[config.mk]
export PLATFORM = ihp-sg13g2
export DESIGN_NAME = delay_calibrator
export DESIGN_NICKNAME = d
export VERILOG_FILES = /design/src/rtl/delay_calibrator.sv
export SDC_FILE = /design/constraint.sdc
export NUM_CORES = 1
export LEC_CHECK = 0
export ABC_CLOCK_PERIOD_IN_PS = 1860
export BUFFER_PORTS_ARGS = -buffer_cell sg13g2_buf_1
export CAP_MARGIN = 15
export CORE_MARGIN = 20
export CORE_UTILIZATION = 50
export DETAILED_ROUTE_END_ITERATION = 6
export PLACE_DENSITY = 0.71
export SYNTH_ARGS = -nofsm -noshare
export SYNTH_HDL_FRONTEND = slang
export SYNTH_SLANG_ARGS = --single-unit
export TNS_END_PERCENT = 10
[constraint.sdc]
create_clock -name clk -period 1.86 [get_ports clk]
set_input_delay 0.372 -clock clk [delete_from_list [all_inputs] [get_ports clk]]
set_output_delay 0.372 -clock clk [all_outputs]
set_load 0.1 [all_outputs]
[src/rtl/delay_calibrator.sv]
// Sweeps the iCE40 PLL fine delay 0..15 and finds the first sampled level flip.
// Optional macro DELAY_CAL_HISTORY_EN builds the per-step history register.
module delay_calibrator #(
  parameter int unsigned WINDOW_LOG2    = 8,
  parameter int unsigned SETTLE_CYCLES  = 16,
  parameter logic [3:0]  RELATIVE_DELAY = 4'b0000
) (
  input  logic        clk,
  input  logic        reset,
  input  logic        start,
  input  logic        sample_in,
  output logic [7:0]  delay,
  output logic        busy,
  output logic        done,
  output logic        edge_found,
  output logic [3:0]  edge_delay,
  output logic [15:0] history
);

  localparam int unsigned CW = WINDOW_LOG2 + 1;
  localparam logic [CW-1:0] HALF =
    CW'(2 ** (WINDOW_LOG2 - 1));

  typedef enum logic [2:0] {
    S_IDLE,
    S_SETTLE,
    S_MEASURE,
    S_EVAL,
    S_FINISH
  } state_t;

  state_t r_state;
  state_t w_next;

  logic                   r_sync1;
  logic                   r_sync2;
  logic [3:0]             r_step;
  logic [3:0]             r_delay;
  logic [7:0]             r_settle;
  logic [WINDOW_LOG2-1:0] r_win;
  logic [CW-1:0]          r_ones;
  logic                   r_prev;
  logic                   r_busy;
  logic                   r_done;
  logic                   r_found;
  logic [3:0]             r_edge;

  logic w_bit;
  logic w_flip;
  logic w_settle_last;
  logic w_win_last;
  logic w_start_ok;

  assign w_bit         = r_ones > HALF;
  assign w_flip        = (r_step != 4'h0) && (w_bit != r_prev);
  assign w_settle_last = r_settle == 8'(SETTLE_CYCLES - 1);
  assign w_win_last    = &r_win;
  assign w_start_ok    = (r_state == S_IDLE) && start;

  always_ff @(posedge clk or negedge reset) begin
    if (!reset) begin
      r_sync1 <= 1'b0;
      r_sync2 <= 1'b0;
    end else begin
      r_sync1 <= sample_in;
      r_sync2 <= r_sync1;
    end
  end

  always_ff @(posedge clk or negedge reset) begin
    if (!reset) r_state <= S_IDLE;
    else        r_state <= w_next;
  end

  always_comb begin
    w_next = r_state;
    unique case (r_state)
      S_IDLE:    if (start) w_next = S_SETTLE;
      S_SETTLE:  if (w_settle_last) w_next = S_MEASURE;
      S_MEASURE: if (w_win_last) w_next = S_EVAL;
      S_EVAL: begin
        if (w_flip || r_step == 4'hf) w_next = S_FINISH;
        else                          w_next = S_SETTLE;
      end
      S_FINISH:  w_next = S_IDLE;
      default:   w_next = S_IDLE;
    endcase
  end

  always_ff @(posedge clk or negedge reset) begin
    if (!reset) begin
      r_step   <= 4'h0;
      r_delay  <= 4'h0;
      r_settle <= 8'h0;
      r_win    <= '0;
      r_ones   <= '0;
      r_prev   <= 1'b0;
      r_busy   <= 1'b0;
      r_done   <= 1'b0;
      r_found  <= 1'b0;
      r_edge   <= 4'h0;
    end else begin
      r_done <= 1'b0;
      unique case (r_state)
        S_IDLE: begin
          if (start) begin
            r_step   <= 4'h0;
            r_delay  <= 4'h0;
            r_settle <= 8'h0;
            r_prev   <= 1'b0;
            r_found  <= 1'b0;
            r_edge   <= 4'h0;
            r_busy   <= 1'b1;
          end
        end
        S_SETTLE: begin
          r_settle <= r_settle + 8'h1;
          if (w_settle_last) begin
            r_ones <= '0;
            r_win  <= '0;
          end
        end
        S_MEASURE: begin
          r_ones <= r_ones + CW'(r_sync2);
          r_win  <= r_win + 1'b1;
        end
        S_EVAL: begin
          if (w_flip) begin
            r_found <= 1'b1;
            r_edge  <= r_step;
          end else if (r_step != 4'hf) begin
            r_prev   <= w_bit;
            r_step   <= r_step + 4'h1;
            r_delay  <= r_step + 4'h1;
            r_settle <= 8'h0;
          end
        end
        S_FINISH: begin
          r_done  <= 1'b1;
          r_busy  <= 1'b0;
          r_delay <= r_found ? r_edge : 4'h0;
        end
        default: ;
      endcase
    end
  end

`ifdef DELAY_CAL_HISTORY_EN
  logic [15:0] r_hist;

  always_ff @(posedge clk or negedge reset) begin
    if (!reset)                  r_hist <= 16'h0;
    else if (w_start_ok)         r_hist <= 16'h0;
    else if (r_state == S_EVAL)  r_hist[r_step] <= w_bit;
  end

  assign history = r_hist;
`else
  assign history = 16'h0000;
`endif

  assign delay      = {RELATIVE_DELAY, r_delay};
  assign busy       = r_busy;
  assign done       = r_done;
  assign edge_found = r_found;
  assign edge_delay = r_edge;

endmodule

# Word level (Yosys, flattened, before mapping)
# Index checks and enable logic that the tools add are counted.
# word_totals
ff_bits	46
out_inout_bits	31
elab_cells	79
# classes
addsub	4
order_cmp	1
n_eq_ne	14
mux	30
n_reduce_logical	17
# op_table
op	n
2-to-1 mux 8 bit	4
case mux 8 bit (3 select lines)	1
2-to-1 mux 4 bit	5
case mux 9 bit (2 select lines)	1
adder 8 x 1 -> 8 bit (second input constant)	2
case mux 4 bit (2 select lines)	2
case mux 8 bit (2 select lines)	1
2-to-1 mux 3 bit	4
inequality test 2 bit (second input constant)	6
case mux 3 bit (4 select lines)	1
case mux 4 bit (3 select lines)	1
AND reduction 4 bit	3
adder 9 x 1 -> 9 bit	1
greater-than comparator 9 x 8 -> 1 bit (second input constant)	1
2-to-1 mux 9 bit	1
== test 8 x 4 -> 1 bit (second input constant)	1
AND reduction 8 bit	1
== test 3 x 2 -> 1 bit (second input constant)	2
2-to-1 mux 1 bit	6
case mux 1 bit (2 select lines)	3
AND reduction 3 bit	2
nonzero test 2 bit	3
nonzero test 3 bit	2
adder 4 x 1 -> 4 bit (second input constant)	1
10 further kinds	11

# Depth between registers and ports, before layout
# Gate-level depths: netlist of run 1.
# logic_depth
depth_word	6
depth_mapped	8

# Worst setup path before layout of run 1
# Ideal clock, no wire load.
# synth_path
path_type	register to register
startpoint	register r_ones[3]
endpoint	register r_edge[2], in the netlist edge_delay[2]
setup_time_ns	0.122
arrival_time_ns	1.115
required_ns	1.738
path_slack_ns	0.623
path_stages_with_launch	6
path_buffers	0
cell_sequence	dfrbpq_1 > or4_1 > o21ai_1 > a21oi_1 > o21ai_1 > mux2_1
# synth_via
elab_chain_len	5
# synth_rtl
element	line_no	text
start: declaration	41	logic [CW-1:0] r_ones;
start signal: assignment	124	r_ones <= r_ones + CW'(r_sync2);
greater-than comparator 9 x 8 -> 1 bit	54	assign w_bit = r_ones > HALF;
inequality test 1 bit	55	assign w_flip = (r_step != 4'h0) && (w_bit != r_prev);
logical AND 1 bit	55	
inequality test 2 bit (no source line)	-	
AND reduction 3 bit (no source line)	-	
end signal: assignment	130	r_edge <= r_step;
end: declaration	46	logic [3:0] r_edge;
# No other way between the ends.
# A chain may end at the register's enable or synchronous reset.

# Final worst setup path of run 1
# layout_path
startpoint	register r_ones[3]
endpoint	register r_edge[0], in the netlist edge_delay[0]
# The elaborated chain is that of the path after synthesis.

==> impl_metrics.ini, run 1 <==
[status]
status = finished, final reports clean

[routing]
drt-total-wl_mm = 7.54
wl_per_cell_um = 22.8
drc = 0
via_count = 2058
routed_via_density = 6.22
routed-wl-metal3_mm = 3.41
ant_nets = 0
drtIter0Drc = 85
drt-pass1-iter-count = 4
drt-metal2-wl_mm = 3.94
route.metal4.wl_um = 201

[hold_path]
holdCritPathClass = flop to flop

[clocking]
clkLatencyLatePin_ps = 230
clockBufferDepth = 2
ctsHtreeMaxLevel = 3
cts_resized = 0
postCtsSetupBuffers = 0
cts_tree = done
cts.sinks = 46
numCtsBuffers = 9
hold_buffers = 0
cts-root-buf = buf_4
path_clk_slew_ps = 40

[setup_path]
cp_slowest_stage_delay_ps = 300
worst-setup-path-type = flop to flop
end_kind = flop
cpMostUsedCell = o21ai_1
crit_path_cell_trace = or4_1 -> o21ai_1 -> a21oi_1 -> o21ai_1 -> mux2_1
crit_fanout = 8
critPathLaunchType = flop
critPathSlowestCell = o21ai_1
crit_arrival_ps = 1500
rrSetupSlack_ps = 480
required_ps = 1980

[grt]
track_usage_pct = 5.63
grt_pass1_vias = 2008
gr-total-overflow = 0
grt_first_pass_wirelength_mm = 12.2
antenna_found_initial = 0
grt_max_degree = 9

[logic_synthesis]
yosys_register_bits = 46
synth_area_um2 = 4690
yosys.area.top_type_share_pct = 48.0
synth_common_cells = 46 x dfrbpq_1, 34 x o21ai_1, 26 x buf_1
synth_area_per_cell_um2 = 15.4
synth.most_common_cell = dfrbpq_1
seq_area_frac_synth_pct = 48.0
synth_cell_types = 33
ys.flop_type = dfrbpq_1
synth_cells = 304
yosysTopAreaCell = dfrbpq_1
yosysWarningCount = 1
yosys-top-cells-area = dfrbpq_1 48%, o21ai_1 6.6%, buf_1 4.0%

[pwr]
switching_share_pct = 24.8
comb_power_share_pct = 18.6
ir_worst_vdd_uv = 2510
pwr-share-clk_pct = 16.3
p_leak_nw = 259
p_per_area_nw_per_um2 = 491
power_mw = 2.43
p_seq_share_pct = 65.1
p_int_mw = 1.83
p_switching_uw = 601

[timing]
finalSetupViolations = 0
max_slew_margin_pct = 83.1
skew_ps = 4.28
hold_violations = 0
rsz0062_at_grt = no
drv_slew = 0
fin_crit_sh_pct = 74.5
fanout_violations = 0
fmax_mhz = 722
min_period_ps = 1380
fin_ws_ps = 475
worst_slew_pin_slew_ps = 423
fin_setup_tns_ps = 0

[job]
maxCapViolations = 0

[finish]
seqCellArea_um2 = 2250
drive_above_1_share_pct = 5.74
final_cell_count_no_fill = 331
multiInputGateArea_um2 = 2050
fin_nets = 335
fin_util_pct = 56.4
fillCellCount = 474
diodes = 0
area_growth_syn_to_layout_pct = 5.26

[placed_design]
hpwlAfterDp_mm = 5.70
preCtsSetupSlack_ps = 495
place_congestion = 0.505
place_inst = 320
numPortBuffers = 14

[floorplan]
die_w_um = 137
die_area_um2 = 18700
num_io_pins = 35
die_y_um = 137
rows = 24
core_region_area_um2 = 8750
start_util_pct = 53.6
well_tap_count = 0
[routing by layer]
| metal | vias up | share of wire [%] | GRT usage [%] |
|---|---|---|---|
| Metal1 | 1090 | - | - |
| Metal2 | 925 | 52 | 14.5 |
| Metal3 | 43 | 45 | 8.71 |
| Metal4 | 0 | 2.7 | 0 |
| Metal5 | - | 0 | 0 |
[worst max-delay path: cells and delay by family, from the launching register on]
family	cells	cell delay, ps
mux	1	230
flops	1	230
compound gates	3	560
simple gates	1	250
[registers in the layout, indices dropped and copies added, names as in the netlist]
signal and count:
done 1, r_settle 8, r_delay 4, r_win 8
r_state 3, r_step 4, edge_delay 4, r_ones 9
busy 1, r_sync1 1, r_prev 1, edge_found 1
r_sync2 1
[power by group through the flow]
stage               logic [mW]  clock network, mW  registers (mW)
finish                   0.451              0.396            1.58
global route             0.493              0.443            1.59
CTS                      0.449              0.406            1.58
detailed placement       0.447                  0            1.60
global placement         0.435                  0            1.60
floorplan                0.368                  0            1.59
[cell families (layout without fill, tap and decap cells)]
group | count (synthesis) | after routing | synth area share [%]
and+or+nand+nor | 104 | 104 | 20.3
AOI/OAI and AO/OA | 80 | 80 | 17.4
muxes | 9 | 9 | 3.48
xor gates and xnor gates | 8 | 8 | 2.48
DFF | 46 | 46 | 48.0
other | 1 | 20 | 0.155
buffers and inverters | 56 | 64 | 8.16
[cell usage in the layout (no fill, tap or decap), types with 7 or more instances in the layout]
cell type,n
o21ai_1,34
a21o_1,13
dfrbpq_1,46
buf_1,26
nor2_1,21
a22oi_1,9
nand2b_1,8
xnor2_1,7
buf_4,9
nand2_1,23
mux2_1,9
nand3_1,9
and2_1,14
tielo,20
a21oi_1,19
inv_1,25
[layout make-up]
cell class / instances / share of cell area [%]
Sequential cell: 46 / 45.6
Multi-Input combinational cell: 201 / 41.5
Timing Repair Buffer: 30 / 4.56
Tie cell: 20 / 2.94
Clock buffer: 9 / 2.65
Inverter: 23 / 2.53
Clock inverter: 2 / 0.220
[final timing paths]
path                            from  cells past startpoint            end
setup reg to reg           r_ones[3]                      5  edge_delay[0]
min in group asynchronous      reset                      1     r_state[2]
max in group asynchronous      reset                      3    r_settle[7]
hold reg to reg              r_sync1                      0        r_sync2
hold / removal               r_sync1                      0        r_sync2
setup / recovery           r_ones[3]                      5  edge_delay[0]
[stage by stage]
| step | instance area (µm²) | hold slack, ps |
|---|---|---|
| 2_1_floorplan | 4830 | 184 |
| 3_3_place_gp | 4800 | 185 |
| 3_5_place_dp | 4800 | 189 |
| 4_1_cts | 4940 | 202 |
| 5_1_grt | 4940 | 191 |
| 6_report | 4940 | 200 |
Power figures use the tool's default switching activity.
==> run 2: changes to the inputs <==
--- a/config.mk
+++ b/config.mk
@@ -5,7 +5,8 @@
 export SDC_FILE = /design/constraint.sdc
 export NUM_CORES = 1
 export LEC_CHECK = 0
-export ABC_CLOCK_PERIOD_IN_PS = 1860
+export ABC_AREA = 1
+export ABC_CLOCK_PERIOD_IN_PS = 1410
 export BUFFER_PORTS_ARGS = -buffer_cell sg13g2_buf_1
 export CAP_MARGIN = 15
 export CORE_MARGIN = 20
==> constraint.sdc (replaced) <==
create_clock -name clk -period 1.41 [get_ports clk]
set_input_delay 0.282 -clock clk [delete_from_list [all_inputs] [get_ports clk]]
set_output_delay 0.282 -clock clk [all_outputs]
set_load 0.1 [all_outputs]
==> impl_metrics.ini, run 2 <==
[status]
status = finished, final reports clean

[logic_synthesis]
yosys-top-cells-area = dfrbpq_1 50%, nand2_1 8.5%, nand2_2 7.6%
synth_area_per_cell_um2 = 14.5
synth_area_um2 = 4460
synth_cells = 308
yosys_register_bits = 46
synth_common_cells = 52 x nand2_1, 46 x dfrbpq_1, 39 x inv_1
yosysTopAreaCell = dfrbpq_1
ys.flop_type = dfrbpq_1
synth_cell_types = 25
yosysWarningCount = 1
yosys.area.top_type_share_pct = 50.5
seq_area_frac_synth_pct = 50.5
synth.most_common_cell = nand2_1

[placed_design]
place_inst = 336
place_congestion = 0.491
numPortBuffers = 14
hpwlAfterDp_mm = 5.11

[floorplan]
well_tap_count = 0
num_io_pins = 35
rows = 24
die_y_um = 134
die_w_um = 134
die_area_um2 = 18100
start_util_pct = 52.3
core_region_area_um2 = 8530

[timing]
rsz0062_at_grt = no
skew_ps = 3.61
fin_setup_tns_ps = 0
drv_slew = 0
fin_crit_sh_pct = 88.3
finalSetupViolations = 0
max_slew_margin_pct = 83.1
fanout_violations = 0
min_period_ps = 1250
fmax_mhz = 803
worst_slew_pin_slew_ps = 424
hold_violations = 0

[finish]
diodes = 0
area_growth_syn_to_layout_pct = 8.13
fin_util_pct = 56.5
drive_above_1_share_pct = 19.8
final_common_cell = nand2_1
fillCellCount = 485
fin_nets = 352
top_register = r_ones
largest_reg_flops = 9
final_cell_count_no_fill = 348
reg_top3 = r_ones: 9 flops, r_settle: 8 flops, r_win: 8 flops
mostFrequentLayoutCells = 52 x nand2_1, 46 x dfrbpq_1, 41 x inv_1, 33 x o21ai_1, 31 x nand2_2

[grt]
track_usage_pct = 5.23
grt_pass1_vias = 1904
antenna_found_initial = 0
grt_max_degree = 9
gr-total-overflow = 0
grt_first_pass_wirelength_mm = 10.6

[setup_path]
end_kind = flop
required_ps = 1500
cp_slowest_stage_delay_ps = 220
critPathLaunchType = flop
r2r_cells = 12
crit_fanout = 8
crit_arrival_ps = 1340
crit_path_cell_trace = nor2_2 -> nand2_2 -> nor2_2 -> nor2b_2 -> nor3_2 -> nor2b_2 -> nand2_2 -> nand2_2 -> nand2_2 -> buf_1 -> nand2_2 -> o21ai_1
critPathSlowestCell = dfrbpq_1
worst-setup-path-type = flop to flop
cpMostUsedCell = nand2_2

[routing]
routed_via_density = 5.30
route.metal4.wl_um = 65
drt-pass1-iter-count = 4
routed-wl-metal3_mm = 2.95
drt-metal2-wl_mm = 3.53
via_count = 1845
drtIter0Drc = 80
drt-total-wl_mm = 6.54
ant_nets = 0
drc = 0
wl_per_cell_um = 18.8

[clocking]
clkLatencyLatePin_ps = 230
clockBufferDepth = 2
ctsHtreeMaxLevel = 3
path_clk_slew_ps = 40
numCtsBuffers = 9
cts-root-buf = buf_4
cts.sinks = 46
cts_tree = done

[pwr]
p_per_area_nw_per_um2 = 644
power_mw = 3.11
p_leak_nw = 251
ir_worst_vdd_uv = 7370

[job]
maxCapViolations = 0

[hold_path]
holdCritPathClass = input port to flop
holdPathStages = 1
run 2: timing repair:
| item | in CTS | in global routing |
|---|---|---|
| setup buffers | 0 | 1 |
| endpoints found under the setup margin | 0 | 4 |
| hold buffers | 0 | 0 |
| resized for setup | 0 | 0 |
run 2: path summary, 6_finish.rpt:
| kind | startpoint | to | slack, ps |
|---|---|---|---|
| worst max-delay path | r_ones[0] | r_step[1] | 160 |
| worst min-delay path | sample_in | r_sync1 | 130 |
| worst max register to register | r_ones[0] | r_step[1] | 160 |
| worst min register to register | r_sync1 | r_sync2 | 200 |
| max in group asynchronous | reset | r_sync1 | 700 |
| min in group asynchronous | reset | r_ones[6] | 380 |
run 2: area by class of cell:
cell class | count | area [µm²] | area share [%]
flip-flops and latches | 46 | 2250 | 46.7
tie cells | 20 | 145 | 3.01
clock inverters | 2 | 10.9 | 0.226
clock buffers | 9 | 131 | 2.71
multi-input cells | 192 | 1760 | 36.4
inverters | 46 | 267 | 5.53
repair buffers | 33 | 261 | 5.41
run 2: worst max-delay path, delay by kind of cell, from the launching register on:
| family | cells | cell delay [ps] |
|---|---|---|
| buf+inv | 1 | 140 |
| simple gates | 10 | 640 |
| compound gates | 1 | 130 |
| flops | 1 | 220 |
run 2: stage by stage:
| step | worst slack, ps | cell area, µm² | hold slack [ps] |
|---|---|---|---|
| after CTS | 72.1 | 4810 | 125 |
| final | 165 | 4830 | 133 |
| after detailed placement | 88.7 | 4670 | 185 |
| after floorplan | 358 | 4600 | 184 |
| after global placement | 100 | 4670 | 187 |
| after global routing | 46.4 | 4830 | 109 |
run 2: cell families after synthesis:
group / share of synthesized area [%]
AND/OR/NAND/NOR: 30.2
AO/OA/AOI/OAI: 9.23
buffers and inverters: 9.96
flip-flops: 50.5
other: 0.163
run 2: power breakdown:
part | switching [mW] | internal (mW) | total, mW
logic | 0.397 | 0.174 | 0.572
registers | 0.0778 | 1.95 | 2.03
clock network | 0.273 | 0.239 | 0.511
run 2: per-layer routing:
metal,GRT usage (%),vias up,share of wire (%)
Metal1,-,1048,-
Metal2,13.0,785,54
Metal3,8.52,12,45
Metal4,0,0,0.99
Metal5,0,-,0
